**src/rtl/lfsr_pkg.sv**
```systemverilog
// Shared definitions for the LFSR sequence generator: FSM encoding and mode constants.
package lfsr_pkg;

  typedef enum logic [1:0] {
    ST_IDLE,
    ST_LOAD,
    ST_RUN,
    ST_DONE
  } state_t;

  localparam logic MODE_FIB = 1'b0;
  localparam logic MODE_GAL = 1'b1;

endpackage

```
**src/rtl/lfsr_step.sv**
```systemverilog
// One combinational LFSR shift, Fibonacci or Galois form selected by mode.
module lfsr_step
  import lfsr_pkg::*;
#(
  parameter int WIDTH = 16
) (
  input  logic             mode,
  input  logic [WIDTH-1:0] taps,
  input  logic [WIDTH-1:0] cur,
  output logic [WIDTH-1:0] nxt
);

  always_comb begin
    nxt = cur;
    if (mode == MODE_GAL) nxt = (cur >> 1) ^ (cur[0] ? taps : '0);
    else                  nxt = {cur[WIDTH-2:0], ^(cur & taps)};
  end

endmodule

```
**src/rtl/lfsr_seq_gen.sv**
```systemverilog
// LFSR sequence generator: runs a latched number of shifts from a seed and
// reports each new state, completion and error (zero taps or abort).
module lfsr_seq_gen
  import lfsr_pkg::*;
#(
  parameter int WIDTH = 16,
  parameter int CNT_W = 16
) (
  input  logic             wb_clk_i,
  input  logic             wb_rst_i,
  input  logic             start,
  input  logic             mode,
  input  logic [WIDTH-1:0] taps,
  input  logic [WIDTH-1:0] seed,
  input  logic [CNT_W-1:0] steps,
  input  logic             abort,
  output logic [WIDTH-1:0] num,
  output logic             num_valid,
  output logic             busy,
  output logic             done,
  output logic             err
);

  state_t           state;
  logic             mode_q;
  logic [WIDTH-1:0] taps_q;
  logic [WIDTH-1:0] seed_q;
  logic [CNT_W-1:0] steps_q;
  logic [CNT_W-1:0] cnt;
  logic [CNT_W-1:0] cnt_nxt;
  logic [WIDTH-1:0] num_nxt;

  assign cnt_nxt = cnt + CNT_W'(1);

  lfsr_step #(.WIDTH(WIDTH)) u_step (
    .mode (mode_q),
    .taps (taps_q),
    .cur  (num),
    .nxt  (num_nxt)
  );

  always_ff @(posedge wb_clk_i) begin
    if (wb_rst_i) begin
      state     <= ST_IDLE;
      num       <= WIDTH'(1);
      cnt       <= '0;
      busy      <= 1'b0;
      done      <= 1'b0;
      num_valid <= 1'b0;
      err       <= 1'b0;
      mode_q    <= MODE_FIB;
      taps_q    <= '0;
      seed_q    <= '0;
      steps_q   <= '0;
    end else begin
      done      <= 1'b0;
      num_valid <= 1'b0;
      case (state)
        ST_IDLE: if (start) begin
          mode_q  <= mode;
          taps_q  <= taps;
          seed_q  <= seed;
          steps_q <= steps;
          err     <= 1'b0;
          busy    <= 1'b1;
          state   <= ST_LOAD;
        end
        ST_LOAD: if (abort) begin
          // abort leaves num untouched, even before the seed is applied
          state <= ST_DONE;
          busy  <= 1'b0;
          done  <= 1'b1;
          err   <= 1'b1;
        end else begin
          num <= (seed_q == '0) ? WIDTH'(1) : seed_q;
          cnt <= '0;
          err <= 1'b0;
          if (taps_q == '0) begin
            state <= ST_DONE;
            busy  <= 1'b0;
            done  <= 1'b1;
            err   <= 1'b1;
          end else if (steps_q == '0) begin
            state <= ST_DONE;
            busy  <= 1'b0;
            done  <= 1'b1;
          end else begin
            state <= ST_RUN;
          end
        end
        ST_RUN: if (abort) begin
          state <= ST_DONE;
          busy  <= 1'b0;
          done  <= 1'b1;
          err   <= 1'b1;
        end else begin
          num       <= num_nxt;
          cnt       <= cnt_nxt;
          num_valid <= 1'b1;
          // cnt < steps_q here, so cnt_nxt never wraps even at the max count
          if (cnt_nxt == steps_q) begin
            state <= ST_DONE;
            busy  <= 1'b0;
            done  <= 1'b1;
          end
        end
        ST_DONE: state <= ST_IDLE;
        default: state <= ST_IDLE;
      endcase
    end
  end

endmodule

```
**config.mk**
```make
export PLATFORM = asap7
export DESIGN_NAME = lfsr_seq_gen
export DESIGN_NICKNAME = d
export VERILOG_FILES = /design/src/rtl/lfsr_pkg.sv /design/src/rtl/lfsr_step.sv /design/src/rtl/lfsr_seq_gen.sv
export SDC_FILE = /design/constraint.sdc
export NUM_CORES = 1
export LEC_CHECK = 0
export ABC_AREA = 1
export ABC_CLOCK_PERIOD_IN_PS = 400
export BUFFER_PORTS_ARGS = -buffer_cell BUFx2_ASAP7_75t_R
export CORE_ASPECT_RATIO = 0.6
export CORE_UTILIZATION = 25
export CORNER = BC
export CTS_BUF_LIST = BUFx16f_ASAP7_75t_R
export DETAILED_ROUTE_END_ITERATION = 10
export REMOVE_ABC_BUFFERS = 1
export SYNTH_ARGS = -nofsm -noshare
export SYNTH_HDL_FRONTEND = slang
export SYNTH_HIERARCHICAL = 1
export SYNTH_MINIMUM_KEEP_SIZE = 0
export SYNTH_SLANG_ARGS = --single-unit
```
**constraint.sdc**
```tcl
# times in ps, capacitances in fF
create_clock -name wb_clk_i -period 400 [get_ports wb_clk_i]
set_input_delay 80 -clock wb_clk_i [delete_from_list [all_inputs] [get_ports wb_clk_i]]
set_output_delay 80 -clock wb_clk_i [all_outputs]
set_load 10 [all_outputs]
```
==> summary.md, run 1 <==
| Metric | Value |
|---|---|
| Worst-Skew Late Latency | `40 ps` |
| Crit path cell chain | `NOR2x2 -> NAND2x1 -> NOR2x2 -> AND2x2 -> NOR2x1 -> XOR2x2 -> NAND2x1 -> NOR3x1 -> AOI21x1 -> OAI21x1 -> AOI21x1` |
| Yosys reg bits | `87` |
| DRT antenna net count | `0` |
| Final count of pins violating max slew | `0` |
| Avg WL per Cell | `2.39 microns` |
| Worst path bufs/invs | `0` |
| M4 wire len | `181 microns` |
| Hold path cells | `2` |
| Nets@finish | `752` |
| Sequential element share of the synthesized area | `32.2%` |
| Drc violations | `0` |
| Critical path data arrival time | `305 ps` |
| Via-to-Cell Ratio | `6.97` |
| DR iter-0 viols | `99` |
| Min-delay src | `num[14]$_SDFFE_PP0P_` |
| CTS root buf | `BUFx16f` |
| FF-to-FF End | `busy$_SDFFE_PP0P_` |
| Placement Rows | `50` |
| Pleak | `56.2 nW` |
| Min-delay worst type | `reg -> reg` |
| TritonCTS Buffers | `9` |
| RSZ-0062 raised after global routing | `false` |
| M3 wire length | `708 microns` |
| Die Height | `15.7 microns` |
| Resized cells post-CTS | `0` |
| Reg-to-reg startpoint | `cnt[0]$_SDFFE_PP0P_` |
| Post-CTS setup buffer count | `0` |
| Fin crit share | `70.2%` |
| Synth Instances | `644` |
| # hold bufs at CTS | `0` |
| CP Max Fanout | `8` |
| Avg Cell Area, Syn | `0.122 sq um` |
| Layout cell share with drive strength beyond 1 | `37.3%` |
| CP startpoint | `cnt[0]$_SDFFE_PP0P_` |
| Count of final hold-check violations | `0` |
| Starting density of the core | `25.5%` |
| Distinct cells, synth | `29` |
| Min Tclk post-route | `281 ps` |
| CP delay by family, top | `simple AND/OR/NAND/NOR gates` |
| Max Cap Viol | `0` |
| Via Count | `5593` |
| Die area | `392 sq um` |
| Critical Path Max Stage Delay | `64 ps` |
| CTS clk-pin slew, worst paths | `11 ps` |
| Worst reg-to-reg setup slack | `119 ps` |
| Final non-filler cell total | `803` |
| Area share of the largest cell type after synthesis | `32.2%` |
| Crit path max-delay cell type | `DFFHQNx1` |
| Max Root-Sink Buffers | `2` |
| DIE WIDTH | `24.9 microns` |
| Total grt overflow | `0` |
| Cell taking the most area after synthesis | `DFFHQNx1` |
| Post-Route Skew | `4.05 ps` |
| HPWL Detailed | `1460 microns` |
| Hold endpoint | `num[14]$_SDFFE_PP0P_` |
| Core area | `308 sq um` |
| Worst Max-Slew Pin Slew | `179 ps` |
| Max Freq | `3560 MHz` |
| Number of global-route vias before repair | `5076` |
| Top Ports | `73` |
| IO buf count | `72` |
| TNS Setup | `0 ps` |
| Asr flop ratio synth | `0%` |
| Gp weighted congestion | `0.562` |
| H-tree depth | `3` |
| Critical path class | `reg -> reg` |
| Power density cells | `13300 nW/um^2` |
| Largest net degree at the start of global routing | `48` |
| CTS sink count | `87` |
| First-pass GRT wire length | `2900 microns` |
| Drt total wl | `1920 microns` |
| Syn Std Cell Area | `78.7 sq um` |
| Ys Warns | `33` |
| Diodes inserted | `0` |
| Rel. slew slack | `43.9%` |
| Layout area overhead | `12.2%` |
| WL M2 | `974 microns` |
| Status | `finished, final reports clean` |
| Worst Path Required | `424 ps` |
| Placed Cells | `788` |
| Largest cells by area after synthesis | `DFFHQNx1, OA21x2, NAND2x1` |
| Drt pass-1 iters | `4` |
| GRT Util Overall | `6.10%` |
| Peak supply drop | `0.00331 V` |
| R2R cell count | `11` |
| CTS tree | `built` |
| Setup violators final | `0` |
| Setup crit start kind | `flop` |
| Synth top cells by count | `OA21x2, INVx1, DFFHQNx1` |
| Most common cell in the synthesized netlist | `OA21x2` |
| Critical path capture point type | `flop` |
| Top_reg_cell synth | `DFFHQNx1` |
-- metrics by stage --
| step | hold WS [ps] | area, sq um | power, mW | utilization (%) | setup WS [ps] |
|---|---|---|---|---|---|
| final | 45.6 | 88.3 | 1.18 | 28.6 | 119 |
| after global routing | 47.3 | 88.3 | 1.21 | 28.6 | 106 |
| after CTS | 45.7 | 88.3 | 1.18 | 28.6 | 121 |
| after detailed placement | 45.3 | 84.8 | 0.813 | 27.5 | 125 |
| after global placement | 44.7 | 84.8 | 0.812 | 27.5 | 131 |
| after floorplan | 44.0 | 75.9 | 0.745 | - | 28.4 |
-- cell type report --
class	count	area, sq um
clock buffers	10	3.21
flip-flops and latches	87	25.4
multi-input cells	428	46.5
repair buffers	80	5.95
clock inverters	5	0.292
well taps	100	2.92
fillers	1401	220
inverters	93	4.10
-- flip-flops by register name (all words and copies together), names as in the netlist --
name,flops
cnt,16
num,16
seed_q,16
steps_q,16
taps_q,16
state,2
busy,1
done,1
err,1
mode_q,1
num_valid,1
-- worst register-to-register path, stage delays in order (launching register included) --
cell      delay [ps]
DFFHQNx1          64
NOR2x2            28
NAND2x1           30
NOR2x2            25
AND2x2            24
NOR2x1            11
XOR2x2            24
NAND2x1           10
NOR3x1            13
AOI21x1           15
OAI21x1           10
AOI21x1            9
-- cells by family after synthesis --
group,synth area share [%]
flip-flops,32.2
AND/OR/NAND/NOR,21.6
AO/OA/AOI/OAI,28.8
buffers and inverters,8.72
XOR/XNOR,8.67
-- metal layers --
metal	part of all wire, %	global-route usage (%)	vias to the layer above
M6	0	0	0
M1	-	-	2209
M7	0	0	-
M2	51	17.3	3035
M3	37	9.17	291
M5	2.9	1.62	0
M4	9.4	2.05	58
-- placed cells by master, fill, tap and decap left out --
cell      Yosys  final
AND2x2       21     21
AND2x4        1      1
AND3x1        7      7
AND4x1        4      4
AND5x1        4      4
AO21x1       34     34
AO221x1       1      1
AO32x1       16     16
AOI21x1      47     47
BUFx16f       0     10
BUFx2        33     72
BUFx3         1      8
DFFHQNx1     87     87
INVx1        92     92
INVx2         1      5
INVx3         0      1
NAND2x1      71     71
NAND2x2       3      3
NAND3x1      10     10
NOR2x1       34     34
NOR2x2        3      3
NOR3x1        9      9
OA211x2       1      1
OA21x2      101    101
OAI21x1      15     15
OR4x1         2      2
OR5x1         2      2
XNOR2x2      16     16
XOR2x1        6      6
XOR2x2       20     20
-- worst max-delay path by stage --
stage	slack, ps	cells past startpoint	end
after floorplan	28	4	seed_q[10]$_SDFFE_PP0P_
after global placement	131	12	busy$_SDFFE_PP0P_
after detailed placement	125	12	busy$_SDFFE_PP0P_
after CTS	121	11	busy$_SDFFE_PP0P_
after global routing	106	12	busy$_SDFFE_PP0P_
final	119	11	busy$_SDFFE_PP0P_
-- where the power goes --
group | internal, mW | switching [mW] | leakage (nW) | total, mW
Clock | 0.230 | 0.142 | 3.42 | 0.372
Sequential | 0.388 | 0.0286 | 14.1 | 0.417
Combinational | 0.176 | 0.211 | 38.7 | 0.387
Note: power is estimated with default switching activity, not from simulation.
==> run 2, diff against run 1 <==
--- a/config.mk
+++ b/config.mk
@@ -6,7 +6,7 @@
 export NUM_CORES = 1
 export LEC_CHECK = 0
 export ABC_AREA = 1
-export ABC_CLOCK_PERIOD_IN_PS = 400
+export ABC_CLOCK_PERIOD_IN_PS = 260
 export BUFFER_PORTS_ARGS = -buffer_cell BUFx2_ASAP7_75t_R
 export CORE_ASPECT_RATIO = 0.6
 export CORE_UTILIZATION = 25
==> constraint.sdc (replaced) <==
# times in ps, capacitances in fF
create_clock -name wb_clk_i -period 260 [get_ports wb_clk_i]
set_input_delay 52 -clock wb_clk_i [delete_from_list [all_inputs] [get_ports wb_clk_i]]
set_output_delay 52 -clock wb_clk_i [all_outputs]
set_load 10 [all_outputs]
==> run 2 against run 1 <==
Design area is 1.4% higher. Non-clock buffer count increased by 12. Critical path depth did not move. Clock-buffer cell count is the same. Maximum frequency grew 13%. Sequential power up 53%. Die area did not move. Utilization increased by 0.39 points. First-iteration DRC count rose by 110%. Critical endpoint unchanged. Combinational power increased by 55%. Register-to-register slack worse by 110 ps.
==> summary.md, run 2 (synthesis gave the netlist of run 1 again) <==
| Metric | Value |
|---|---|
| Max Root-Sink Buffers | `2` |
| FF+latch area | `25.4 sq um` |
| Critical path data arrival time | `272 ps` |
| Fin crit share | `95.2%` |
| RSZ-0062 raised after global routing | `false` |
| Die Height | `15.7 microns` |
| CP Max Fanout | `8` |
| Pleak | `58.0 nW` |
| Switch Pwr | `0.588 mW` |
| Critical path class | `reg -> reg` |
| Critical Path Max Stage Delay | `44 ps` |
| HPWL Detailed | `1500 microns` |
| CTS tree | `built` |
| Final count of pins violating max slew | `0` |
| Worst-Skew Late Latency | `39 ps` |
| Post-place instance area | `86.0 sq um` |
| DRT antenna net count | `0` |
| Count of final hold-check violations | `0` |
| Drc violations | `0` |
| GRT Util Overall | `6.11%` |
| Rel. slew slack | `71.6%` |
| Max Cap Viol | `0` |
| Nets@finish | `764` |
| Most common cell after layout, fill and taps aside | `OA21x2` |
| Crit path max-delay cell type | `DFFHQNx1` |
| Starting density of the core | `25.5%` |
| Crit path cell chain | `NOR2x2 -> NAND2x2 -> NOR2x1 -> NAND2x1 -> XOR2x2 -> XOR2x2 -> NAND2x1 -> NOR2x1 -> AOI21x1 -> OAI21x1 -> AOI21x1` |
| Comb power frac | `33.2%` |
| Status | `finished, final reports clean` |
| Clock share of power | `31.6%` |
| Top Ports | `73` |
| Via Count | `5739` |
| Layout area overhead | `13.7%` |
| Via-to-Cell Ratio | `7.04` |
| DR iter-0 viols | `203` |
| Placement Rows | `50` |
| Drt pass-1 iters | `4` |
| Core area | `308 sq um` |
| Final instance area | `89.5 sq um` |
| Min-delay worst type | `in -> reg` |
| CTS clk-pin slew, worst paths | `10 ps` |
| Most frequent cells in the layout | `OA21x2, INVx1, DFFHQNx1` |
| CTS sink count | `87` |
| Die area | `392 sq um` |
| Peak supply drop | `0.00543 V` |
| DP Worst Slack | `17.9 ps` |
| Final non-filler cell total | `815` |
| Placed Cells | `800` |
| IO buf count | `72` |
| Fillers | `1394` |
| TritonCTS Buffers | `9` |
| Drt total wl | `1950 microns` |
| CTS root buf | `BUFx16f` |
| Post-Route Skew | `3.42 ps` |
| Layout cell share with drive strength beyond 1 | `38.3%` |
| CP delay by family, top | `simple AND/OR/NAND/NOR gates` |
| Setup violators final | `0` |
| Switching portion of total power | `32.4%` |
| # hold bufs at CTS | `0` |
| Seq pwr share | `35.3%` |
| TNS Setup | `0 ps` |
| Worst path bufs/invs | `0` |
| Max Freq | `4040 MHz` |
| Number of global-route vias before repair | `4938` |
| Diodes inserted | `0` |
| Final setup margin | `12.6 ps` |
| Total grt overflow | `0` |
| WHS | `27.6 ps` |
| Multi-input gate area | `46.5 sq um` |
| Gp weighted congestion | `0.561` |
| Worst Max-Slew Pin Slew | `91.0 ps` |
| Post-CTS setup buffer count | `0` |
| Largest net degree at the start of global routing | `39` |
| Setup crit start kind | `flop` |
| Int Pwr | `1.22 mW` |
| DIE WIDTH | `24.9 microns` |
| Worst Path Required | `284 ps` |
| Power density cells | `20300 nW/um^2` |
| Min Tclk post-route | `247 ps` |
| Critical path capture point type | `flop` |
| First-pass GRT wire length | `2900 microns` |
| H-tree depth | `3` |
| Avg WL per Cell | `2.39 microns` |
run 2: worst register-to-register path, stage delays in order (launching register included):
cell and delay, ps:
DFFHQNx1 44, NOR2x2 20, NAND2x2 29, NOR2x1 16, NAND2x1 19, XOR2x2 30
XOR2x2 21, NAND2x1 11, NOR2x1 12, AOI21x1 15, OAI21x1 10, AOI21x1 9
run 2: what timing repair did:
action	4_1_cts	5_1_grt
gates resized for setup	0	0
hold endpoints to repair	0	0
setup endpoints to repair	0	1
run 2: per-stage QoR:
stage	power (mW)	util, %
2_1_floorplan	1.15	-
3_3_place_gp	1.25	27.9
3_5_place_dp	1.25	27.9
4_1_cts	1.82	29.0
5_1_grt	1.86	29.0
6_report	1.81	29.0
run 2: worst paths after layout:
| kind | cells past startpoint | slack [ps] | end | from |
|---|---|---|---|---|
| worst max-delay path | 11 | 13 | busy$_SDFFE_PP0P_ | cnt[0]$_SDFFE_PP0P_ |
| worst min register to register | 2 | 46 | num[9]$_SDFFE_PP0P_ | num[9]$_SDFFE_PP0P_ |
| worst max register to register | 11 | 13 | busy$_SDFFE_PP0P_ | cnt[0]$_SDFFE_PP0P_ |
| worst min-delay path | 2 | 28 | steps_q[3]$_SDFFE_PP0P_ | steps[3] |
run 2: cell type report:
type	instances	area share [%]
Multi-Input combinational cell	428	51.9
Sequential cell	87	28.3
Timing Repair Buffer	92	8.01
Inverter	93	4.58
Clock buffer	10	3.58
Tap cell	100	3.26
Clock inverter	5	0.309
run 2: per-layer routing:
layer	track usage, %	up-vias	wire length, microns
M1	-	2235	-
M2	17.4	3137	981
M3	8.75	315	691
M4	2.51	52	216
M5	1.57	0	56
M6	0	0	0
M7	0	-	0
run 2: power groups by stage:
stage	clock network, mW	registers (mW)	logic (mW)
2_1_floorplan	0	0.647	0.500
4_1_cts	0.576	0.640	0.604
3_3_place_gp	0	0.652	0.602
5_1_grt	0.593	0.643	0.627
6_report	0.572	0.640	0.601
3_5_place_dp	0	0.652	0.602
==> run 3, diff against run 2 <==
--- a/config.mk
+++ b/config.mk
@@ -13,7 +13,6 @@
 export CORNER = BC
 export CTS_BUF_LIST = BUFx16f_ASAP7_75t_R
 export DETAILED_ROUTE_END_ITERATION = 10
-export REMOVE_ABC_BUFFERS = 1
 export SYNTH_ARGS = -nofsm -noshare
 export SYNTH_HDL_FRONTEND = slang
 export SYNTH_HIERARCHICAL = 1
==> run 3 against run 2 <==
Clock-buffer cell count down 1. Utilization down 0.20 points. Clock skew down 0.38 ps. Cell count down 0.74%. Critical endpoint unchanged. Flip-flop and latch count unchanged. Maximum frequency up 0.54%.
==> summary.md, run 3 (synthesis gave the netlist of run 1 again) <==
| Metric | Value |
|---|---|
| Critical path data arrival time | `274 ps` |
| RSZ-0062 raised after global routing | `false` |
| Worst reg-to-reg setup slack | `14 ps` |
| Largest net degree at the start of global routing | `44` |
| CTS clk-pin slew, worst paths | `11 ps` |
| Top Ports | `73` |
| Final instance area | `88.9 sq um` |
| DIE WIDTH | `24.9 microns` |
| Syn nets | `697` |
| Worst Path Required | `288 ps` |
| Avg WL per Cell | `2.34 microns` |
| First-pass GRT wire length | `2870 microns` |
| Rel. slew slack | `72.5%` |
| Power density cells | `20000 nW/um^2` |
| Final count of pins violating max slew | `0` |
| Status | `finished, final reports clean` |
| Layout area overhead | `12.9%` |
| HPWL Detailed | `1480 microns` |
| Post-place instance area | `85.6 sq um` |
| Critical path capture point type | `flop` |
| Starting density of the core | `25.5%` |
| Max Freq | `4060 MHz` |
| Die Height | `15.7 microns` |
| Pleak | `57.2 nW` |
| IO buf count | `72` |
| Number of global-route vias before repair | `5030` |
| Drt total wl | `1890 microns` |
| Setup crit start kind | `flop` |
| Most common cell after layout, fill and taps aside | `OA21x2` |
| Peak supply drop | `0.00589 V` |
| Most frequent cells in the layout | `OA21x2, INVx1, DFFHQNx1` |
| Drc violations | `0` |
| Drt pass-1 iters | `4` |
| CP Max Fanout | `5` |
| CTS tree | `built` |
| # hold bufs at CTS | `0` |
| Total grt overflow | `0` |
| Resized cells post-CTS | `0` |
| Worst-Skew Late Latency | `40 ps` |
| Die area | `392 sq um` |
| Min Tclk post-route | `246 ps` |
| Critical path class | `reg -> reg` |
| Post-Route Skew | `3.04 ps` |
| WHS | `27.0 ps` |
| CTS sink count | `87` |
| Setup violators final | `0` |
| Count of final hold-check violations | `0` |
| H-tree depth | `3` |
| GRT Util Overall | `6.00%` |
| Placement Rows | `50` |
| Min-delay worst type | `in -> reg` |
| Via Count | `5656` |
| Gp weighted congestion | `0.555` |
| DRT antenna net count | `0` |
| Max Cap Viol | `0` |
| Post-CTS setup buffer count | `0` |
| TritonCTS Buffers | `9` |
| TNS Setup | `0 ps` |
| Fin crit share | `94.7%` |
| Fillers | `1433` |
| Diodes inserted | `0` |
| Max Root-Sink Buffers | `2` |
| DR iter-0 viols | `94` |
| Via-to-Cell Ratio | `6.99` |
| Nets@finish | `759` |
| Core area | `308 sq um` |
| Layout cell share with drive strength beyond 1 | `38.1%` |
| CTS root buf | `BUFx16f` |
| Worst Max-Slew Pin Slew | `88.1 ps` |
-- run 3: cell count changes in the layout (fill, tap and decap cells not counted), sizes merged --
cell,change
BUF,-6
-- run 3: cell type report --
cell class	instances	area, sq um	area share, %
Clock buffer	9	2.89	3.25
Sequential cell	87	25.4	28.5
Clock inverter	5	0.350	0.394
Multi-Input combinational cell	428	46.5	52.4
Timing Repair Buffer	87	6.74	7.58
Inverter	93	4.10	4.61
Tap cell	100	2.92	3.28
-- run 3: where the power goes --
group | switching (mW) | internal (mW) | leakage (nW)
Sequential | 0.0428 | 0.597 | 14.1
Combinational | 0.325 | 0.272 | 40.0
Clock | 0.218 | 0.322 | 3.16
Total | 0.585 | 1.19 | 57.2
-- run 3: routing by layer --
metal	global-route usage (%)	wire, microns	up-vias
M3	9.12	706	317
M4	2.38	195	49
M7	0	0	-
M5	1.24	43	0
M1	-	-	2227
M6	0	0	0
M2	16.8	946	3063
-- run 3: worst paths after layout --
| kind | start | to | cells past startpoint |
|---|---|---|---|
| min | taps[4] | taps_q[4]$_SDFFE_PP0P_ | 2 |
| max | cnt[7]$_SDFFE_PP0P_ | busy$_SDFFE_PP0P_ | 12 |
| min reg2reg | num[3]$_SDFFE_PP0P_ | num[3]$_SDFFE_PP0P_ | 2 |
| max reg2reg | cnt[7]$_SDFFE_PP0P_ | busy$_SDFFE_PP0P_ | 12 |
-- run 3: critical path: stages (launching register included) --
cell	delay, ps
DFFHQNx1	52
NOR2x1	23
NAND2x1	23
NOR2x2	20
NAND2x2	16
NAND2x1	11
AOI21x1	11
NOR2x1	15
NAND2x1	16
NOR3x1	11
AOI21x1	16
OAI21x1	10
AOI21x1	9
-- run 3: through the flow --
stage               std cells  utilization (%)  power [mW]  setup WS [ps]
finish                    809             28.8        1.78           13.9
global route              809             28.8        1.83           3.58
CTS                       809             28.8        1.79           11.5
detailed placement        795             27.8        1.25           13.1
global placement          795             27.8        1.25           18.1
floorplan                 644                -        1.17           19.2
